$ cat src/rtl/seven_seg_pkg.sv
// Shared constants and types for the seven-segment display path.
// Segment patterns are active-low in {a,b,c,d,e,f,g,dp} order.
package seven_seg_pkg;

  localparam logic [7:0] SEG_BLANK = 8'hFF;
  localparam logic [7:0] SEG_ZERO  = 8'h03;
  localparam logic [7:0] SEG_A     = 8'h11;
  localparam logic [7:0] SEG_U     = 8'h83;
  localparam logic [7:0] SEG_L     = 8'hE3;

  localparam int SEG_BIT_A  = 7;
  localparam int SEG_BIT_B  = 6;
  localparam int SEG_BIT_C  = 5;
  localparam int SEG_BIT_D  = 4;
  localparam int SEG_BIT_E  = 3;
  localparam int SEG_BIT_F  = 2;
  localparam int SEG_BIT_G  = 1;
  localparam int SEG_BIT_DP = 0;

  typedef enum logic {
    ST_DEAD  = 1'b0,
    ST_DRIVE = 1'b1
  } slot_state_t;

  function automatic int min_width(input int n);
    return (n > 1) ? $clog2(n) : 1;
  endfunction

endpackage

$ cat src/rtl/seven_seg_scan_timer.sv
// Slot/digit counters for the display scan, plus the per-slot DEAD/DRIVE FSM.
// Emits the current digit, the dead-time flag and the slot/frame wrap strobes.
module seven_seg_scan_timer
  import seven_seg_pkg::*;
#(
  parameter int NUM_DIGITS  = 4,
  parameter int REFRESH_DIV = 100000,
  parameter int DEAD_CYCLES = 500,
  parameter int DIG_W       = min_width(NUM_DIGITS)
) (
  input  logic             clk,
  input  logic             rst,
  output logic [DIG_W-1:0] digit,
  output logic             in_dead,
  output logic             slot_wrap,
  output logic             frame_boundary
);

  localparam int CNT_W = min_width(REFRESH_DIV);
  localparam logic [CNT_W-1:0] CNT_LAST = CNT_W'(REFRESH_DIV - 1);
  localparam logic [CNT_W-1:0] DEAD_END = CNT_W'(DEAD_CYCLES);
  localparam logic [DIG_W-1:0] DIG_LAST = DIG_W'(NUM_DIGITS - 1);
  localparam slot_state_t SLOT_START = (DEAD_CYCLES > 0) ? ST_DEAD : ST_DRIVE;

  logic [CNT_W-1:0] cnt, cnt_next;
  logic [DIG_W-1:0] digit_next;
  slot_state_t      state, state_next;

  always_ff @(posedge clk or posedge rst) begin
    if (rst) begin
      cnt   <= '0;
      digit <= '0;
      state <= SLOT_START;
    end else begin
      cnt   <= cnt_next;
      digit <= digit_next;
      state <= state_next;
    end
  end

  // Each slot opens in DEAD (unless there is no dead time) and leaves it once
  // the counter reaches the end of the dead window.
  always_comb begin
    slot_wrap      = (cnt == CNT_LAST);
    frame_boundary = slot_wrap && (digit == DIG_LAST);
    cnt_next       = slot_wrap ? '0 : cnt + 1'b1;
    digit_next     = digit;
    state_next     = state;
    if (slot_wrap) begin
      digit_next = (digit == DIG_LAST) ? '0 : digit + 1'b1;
    end
    case (state)
      ST_DEAD:  if (cnt_next == DEAD_END) state_next = ST_DRIVE;
      ST_DRIVE: if (slot_wrap) state_next = SLOT_START;
      default:  state_next = SLOT_START;
    endcase
    in_dead = (state == ST_DEAD);
  end

endmodule

$ cat src/rtl/seven_seg_scan.sv
// Time-multiplexed seven-segment driver: double-buffered patterns swapped only
// at frame boundaries, dead-time between digits, registered active-low outputs.
module seven_seg_scan
  import seven_seg_pkg::*;
#(
  parameter int NUM_DIGITS  = 4,
  parameter int REFRESH_DIV = 100000,
  parameter int DEAD_CYCLES = 500
) (
  input  logic                    clk,
  input  logic                    rst,
  input  logic [8*NUM_DIGITS-1:0] seg_in,
  input  logic [NUM_DIGITS-1:0]   blank_mask,
  input  logic                    load,
  output logic [7:0]              seg_out,
  output logic [NUM_DIGITS-1:0]   an,
  output logic                    frame_done
);

  localparam int DIG_W = min_width(NUM_DIGITS);

  logic [DIG_W-1:0]               digit;
  logic                           in_dead;
  logic                           slot_wrap;
  logic                           frame_boundary;
  logic [NUM_DIGITS-1:0][7:0]     active;
  logic [NUM_DIGITS-1:0][7:0]     pending;
  logic                           pending_valid;
  logic [7:0]                     seg_next;
  logic [NUM_DIGITS-1:0]          an_next;
  logic                           frame_done_next;

  seven_seg_scan_timer #(
    .NUM_DIGITS  (NUM_DIGITS),
    .REFRESH_DIV (REFRESH_DIV),
    .DEAD_CYCLES (DEAD_CYCLES),
    .DIG_W       (DIG_W)
  ) u_timer (
    .clk            (clk),
    .rst            (rst),
    .digit          (digit),
    .in_dead        (in_dead),
    .slot_wrap      (slot_wrap),
    .frame_boundary (frame_boundary)
  );

  // A load landing on the boundary itself bypasses the pending buffer and
  // discards whatever was waiting there.
  always_ff @(posedge clk or posedge rst) begin
    if (rst) begin
      active        <= {NUM_DIGITS{SEG_BLANK}};
      pending       <= {NUM_DIGITS{SEG_BLANK}};
      pending_valid <= 1'b0;
    end else if (frame_boundary) begin
      if (load) begin
        active <= seg_in;
      end else if (pending_valid) begin
        active <= pending;
      end
      pending_valid <= 1'b0;
    end else if (load) begin
      pending       <= seg_in;
      pending_valid <= 1'b1;
    end
  end

  always_comb begin
    seg_next        = SEG_BLANK;
    an_next         = '1;
    frame_done_next = slot_wrap && frame_boundary;
    if (!in_dead) begin
      an_next[digit] = 1'b0;
      if (!blank_mask[digit]) begin
        seg_next = active[digit];
      end
    end
  end

  always_ff @(posedge clk or posedge rst) begin
    if (rst) begin
      seg_out    <= SEG_BLANK;
      an         <= '1;
      frame_done <= 1'b0;
    end else begin
      seg_out    <= seg_next;
      an         <= an_next;
      frame_done <= frame_done_next;
    end
  end

endmodule

$ cat config.mk
export PLATFORM = ihp-sg13g2
export DESIGN_NAME = seven_seg_scan
export DESIGN_NICKNAME = d
export VERILOG_FILES = /design/src/rtl/seven_seg_pkg.sv /design/src/rtl/seven_seg_scan_timer.sv /design/src/rtl/seven_seg_scan.sv
export SDC_FILE = /design/constraint.sdc
export NUM_CORES = 1
export LEC_CHECK = 0
export ABC_AREA = 1
export BUFFER_PORTS_ARGS = -buffer_cell sg13g2_buf_2
export CORE_MARGIN = 24
export CORE_UTILIZATION = 62
export CTS_CLUSTER_DIAMETER = 40
export DETAILED_ROUTE_END_ITERATION = 12
export PLACE_DENSITY = 0.87
export SYNTH_ARGS = -nofsm -noshare
export SYNTH_HDL_FRONTEND = slang
export SYNTH_SLANG_ARGS = --single-unit
$ cat constraint.sdc
create_clock -name clk -period 5.6 [get_ports clk]
set_input_delay 0.56 -clock clk [delete_from_list [all_inputs] [get_ports clk]]
set_output_delay 0.56 -clock clk [all_outputs]
set_load 0.02 [all_outputs]
==> impl_metrics.toml, run 1 <==
[timing]
tns_ns = 0
rsz0062_at_grt = "false"
period_needed_ns = 2.37
drv_fanout = 1
fin_crit_sh_pct = 42.4
worst_slew_pin_slew_ns = 0.504
setup_viol = 0
final_max_slew_viol_count = 0
slew_headroom_pct = 79.9
hold_viol_final = 0
max_freq_ghz = 0.421
finClkSkew_ns = 0.00507

[floorplanning]
io_pins = 52
start_util_pct = 65.1
num_rows = 29
die_height_um = 163
die_area_um2 = 26500
design.core.area_um2 = 12600
die_width_um = 163
taps = 0

[run_status]
violations = "fanout limit"
status = "finished with violations"

[global_route]
antenna_found_initial = 0
grt_pass1_vias = 3800
grt_pass1_wl_um = 24200
grt_overflow = 0
grt_usage_pct = 7.95
grt_max_degree = 17

[setup_path]
startpoint_type = "flip-flop"
cp_max_fo = 7
critPathKind = "reg2reg"
arrival_ns = 2.58
crit_required_ns = 5.81
end_kind = "flip-flop"

[clocking]
root_buffer = "buf_4"
clk_pin_slew_ns = 0.03
cts_tree = "done"
holdBufCountCts = 0
htree_levels = 4
clk_latency_ns = 0.34
cts-buffers-inserted = 17
ctsResizeCount = 0
clock_tree.buffer_depth = 2
cts_setup_buffers = 0
cts_sinks = 98

[finish]
final_cells = 606
n_antenna_cell = 0
layout_commonest_cell = "nand2_1"
area_growth_pct = 12.8
mostFrequentLayoutCells = "nand2_1, o21ai_1, dfrbpq_1, buf_2, inv_1"
drive_above_1_share_pct = 13.7
nNetsFinal = 633

[route]
drtPass1Iterations = 4
drc = 0
wl_per_cell_um = 24.6
ant_nets = 0
drtIter0Drc = 303
drt-total-wl_um = 14900
vias = 3831
avgViaCountPerCell = 6.32

[synth]
yosysSeqAreaShare_pct = 58.6
synth-seq-cells = 98
ys.warnings.count = 1
syn-cell-area_um2 = 8190
synth_cell_types = 25
synthCells = 502
avgSynthCellArea_um2 = 16.3
synth_fp_nets = 541

[placement]
post-dp-hpwl_um = 11500
dp.cells = 575
place.gp.congestion = 0.526
io_buffers = 51

[power_and_ir_drop]
p_int_w = 0.00120
powerDensity_nw_per_um2 = 153
pwr-share-comb_pct = 3.9
p_sw_share_pct = 15.0
ir_drop_mv = 1.93
power_leakage_nw = 263
pwr-share-seq_pct = 68.4
pwr-share-clk_pct = 27.8
switchingPower_w = 0.000212

[min_path]
hold_class = "reg2reg"

[flow_run]
max-cap-violations = 0
-- cell usage after synthesis (all sizes together) --
master  count  area [um^2]
a22oi       1         10.8
and2        2         18.1
nor4       14          152
or2         1         9.07
dfrbpq     98         4800
o21ai     112         1020
nor3       11          136
nand4       8         87.1
xor2        2         29.0
nand2     120          885
nor2b       7         67.1
nor2       29          210
a21oi       2         18.1
inv        41          243
xnor2       4         58.1
buf        26          229
nand2b      8         72.6
nand3      16          145
-- routing by layer --
layer   vias up  share of wire [%]  wire length, um  global-route usage, %
Metal5        -               0.16               24                      0
Metal1     1944                  -                -                      -
Metal3      123                 44             6500                   12.1
Metal2     1758                 53             7830                   20.5
Metal4        6                3.8              560                  0.103
-- state kept, by name (all words and copies together), names as in the netlist --
name and count:
frame_done 1, u_timer.cnt 17, pending_valid 1, u_timer.state 1, an 4, active 32, pending 32, seg_out 8
u_timer.digit 2
-- final cells by class --
class                      instances  area (um^2)
sequential                        98         4800
clock buffer                      17          392
inverter                          41          243
fill                             544         3340
multi-input combinational        337         2920
timing repair buffer              99          811
clock inverter                    14         76.2
-- power groups by stage --
stage / combinational, W / clock (W) / sequential (W)
global placement: 0.0000516 / 0 / 0.000976
floorplan: 0.0000302 / 0 / 0.000978
detailed placement: 0.0000539 / 0 / 0.000977
finish: 0.0000547 / 0.000393 / 0.000967
CTS: 0.0000545 / 0.000398 / 0.000967
global route: 0.0000611 / 0.000426 / 0.000968
-- worst paths after layout --
kind,from,endpoint,slack (ns),depth (start not counted)
min,active[15],active[15],0.29,2
min in group asynchronous,rst,pending[15],0.51,2
max in group asynchronous,rst,active[29],4.06,6
min reg2reg,active[15],active[15],0.29,2
max reg2reg,u_timer.cnt[0],pending[18],3.23,10
max,u_timer.cnt[0],pending[18],3.23,10
-- cells by family (layout without fill, tap and decap cells) --
| family | count (synthesis) | count (layout) | share of synthesized area [%] |
|---|---|---|---|
| DFF | 98 | 98 | 58.6 |
| xor gates and xnor gates | 6 | 6 | 1.06 |
| buffers and inverters | 67 | 171 | 5.76 |
| AOI/OAI and AO/OA | 115 | 115 | 12.8 |
| and+or+nand+nor | 216 | 216 | 21.8 |
-- critical path, cell delays in order (launching register included) --
cell	delay (ns)
dfrbpq_1	0.22
nand3_1	0.15
nor3_2	0.18
nand4_1	0.42
o21ai_1	0.43
buf_1	0.20
buf_1	0.17
buf_1	0.17
buf_1	0.17
nand2_1	0.08
o21ai_1	0.05
-- through the flow --
step	power, W	hold WS, ns	utilization, %	worst slack, ns	area, um^2
after floorplan	0.00101	0.265	-	3.14	8190
after global placement	0.00103	0.278	69.7	3.44	8770
after detailed placement	0.00103	0.279	69.7	3.30	8770
after CTS	0.00142	0.295	73.5	3.26	9240
after global routing	0.00145	0.309	73.5	3.01	9240
final	0.00142	0.290	73.5	3.23	9240
No activity file was read; power rests on OpenSTA's default activity.
==> run 2, diff against run 1 <==
ABC_AREA = 0   (was 1)
CORE_UTILIZATION = 58   (was 62)
PLACE_DENSITY = 0.82   (was 0.87)
clock period = 2.4 ns   (was 5.6 ns; I/O delays follow)
==> impl_metrics.toml, run 2 <==
[timing]
setup_viol = 0
rsz0062_at_grt = "false"
tns_ns = 0
max_freq_ghz = 0.562
fin_crit_sh_pct = 74.1
hold_viol_final = 0
final_max_slew_viol_count = 0
slew_headroom_pct = 80.7
finClkSkew_ns = 0.00588
drv_fanout = 1
worst_slew_pin_slew_ns = 0.483
period_needed_ns = 1.78

[setup_path]
ff2ff_path_depth = 9
arrival_ns = 1.97
startpoint_type = "flip-flop"
rr_startpoint = "u_timer.cnt[7]"
cp_max_fo = 8
end_kind = "flip-flop"
startpoint = "u_timer.cnt[7]"
critPathKind = "reg2reg"
crit_required_ns = 2.59

[global_route]
antenna_found_initial = 0
grt_pass1_wl_um = 21800
grt_pass1_vias = 3364
grt_overflow = 0
grt_max_degree = 17
grt_usage_pct = 6.79

[synth]
yosysMostFrequentCell = "nand2_1"
ys.warnings.count = 1
synth.largest_area_cell = "dfrbpq_1"
yosysSeqAreaShare_pct = 59.6
synthCells = 432
ys.flop_type = "dfrbpq_1"
synth_fp_nets = 471
synth-seq-cells = 98
avgSynthCellArea_um2 = 18.6
yosys-top-cells-area = "dfrbpq_1, o21ai_1, nand2_1"
syn-cell-area_um2 = 8050
synth_cell_types = 28
yosys-top-cells-count = "nand2_1, dfrbpq_1, o21ai_1"
synth_top_area_share_pct = 59.6

[placement]
post-dp-hpwl_um = 10300
place.gp.congestion = 0.520
io_buffers = 51

[power_and_ir_drop]
power_leakage_nw = 319
ir_drop_mv = 6.48
powerDensity_nw_per_um2 = 364
total_power_w = 0.00330

[route]
avgViaCountPerCell = 6.09
wl_per_cell_um = 24.8
ant_nets = 0
drc = 0
vias = 3273
drt-total-wl_um = 13300
drtIter0Drc = 238
drtPass1Iterations = 4

[floorplanning]
die_area_um2 = 27500
die_height_um = 166
taps = 0
start_util_pct = 60.4
num_rows = 30
die_width_um = 166
io_pins = 52
design.core.area_um2 = 13300

[run_status]
status = "finished with violations"
violations = "fanout limit"

[clocking]
clk_pin_slew_ns = 0.04
clock_tree.buffer_depth = 2
cts_setup_buffers = 0
holdBufCountCts = 0
ctsResizeCount = 0
root_buffer = "buf_4"
cts_tree = "done"
cts-buffers-inserted = 17
clk_latency_ns = 0.33
htree_levels = 4
cts_sinks = 98

[finish]
drive_above_1_share_pct = 13.6
n_antenna_cell = 0
layout_commonest_cell = "nand2_1"
mostFrequentLayoutCells = "nand2_1, o21ai_1, dfrbpq_1, buf_2, buf_1"
nNetsFinal = 564
utilization_pct = 67.9
area_growth_pct = 12.5
fill_cells = 620
reg_top3 = "active x32, pending x32, u_timer.cnt x17"

[flow_run]
max-cap-violations = 0

[min_path]
hold_depth = 2
hold_class = "in2reg"
hp-start = "seg_in[11]"
## run 2: changes by cell type after synthesis, sizes merged, moves of 4 or more
cell    delta
o21ai     -14
and2       +4
xnor2      +9
mux4       +9
nor4      -10
nand2     -14
nor3       -7
inv       -22
nand2b     -5
xor2       +5
nand3     -12
nor2      -18
## run 2: worst max-delay path, cell delays in order, from the launching register on
cell and delay (ns):
dfrbpq_1 0.25, inv_1 0.07, nor4_1 0.28, and4_1 0.25, nand2b_1 0.11, buf_1 0.16, buf_1 0.20, buf_1 0.19
nand2_1 0.08, o21ai_1 0.05
## run 2: layer usage
layer   routed length [um]  vias up  GRT usage (%)
Metal5                   0        -              0
Metal3                6010       55           10.6
Metal2                7050     1488           17.3
Metal1                   -     1730              -
Metal4                 234        0              0
## run 2: final cells by class
type,count,area (um^2),share of cell area [%]
flip-flops and latches,98,4800,53.0
multi-input cells,289,2870,31.7
repair buffers,100,818,9.03
clock buffers,17,392,4.33
inverters,19,103,1.14
clock inverters,14,76.2,0.841
## run 2: power breakdown
group	internal [W]	switching, W
Sequential	0.00224	0.0000158
Combinational	0.0000458	0.0000790
Clock	0.000520	0.000398
Total	0.00281	0.000493
## run 2: final timing paths
path | endpoint | slack (ns)
setup reg to reg | pending[9] | 0.62
min in group asynchronous | active[27] | 0.20
setup / recovery | pending[9] | 0.62
max in group asynchronous | pending[27] | 1.47
hold reg to reg | active[19] | 0.29
hold / removal | pending[11] | 0.05
## run 2: logic make-up (layout without fill, tap and decap cells)
family / count (synthesis) / in the layout / share of synthesized area (%)
buffers and inverters: 45 / 150 / 4.80
AO/OA/AOI/OAI: 99 / 99 / 11.2
multiplexers: 10 / 10 / 4.48
XOR/XNOR: 20 / 20 / 3.60
flip-flops: 98 / 98 / 59.6
AND/OR/NAND/NOR: 160 / 160 / 16.4
## run 2: metrics by stage
step / hold slack (ns) / area, um^2 / setup slack [ns] / std cells
floorplan: 0.262 / 8050 / 0.264 / 432
global route: 0.0243 / 9060 / 0.450 / 537
finish: 0.0540 / 9060 / 0.622 / 537
detailed placement: 0.279 / 8590 / 0.654 / 506
CTS: 0.0332 / 9060 / 0.623 / 537
global placement: 0.273 / 8590 / 0.794 / 506
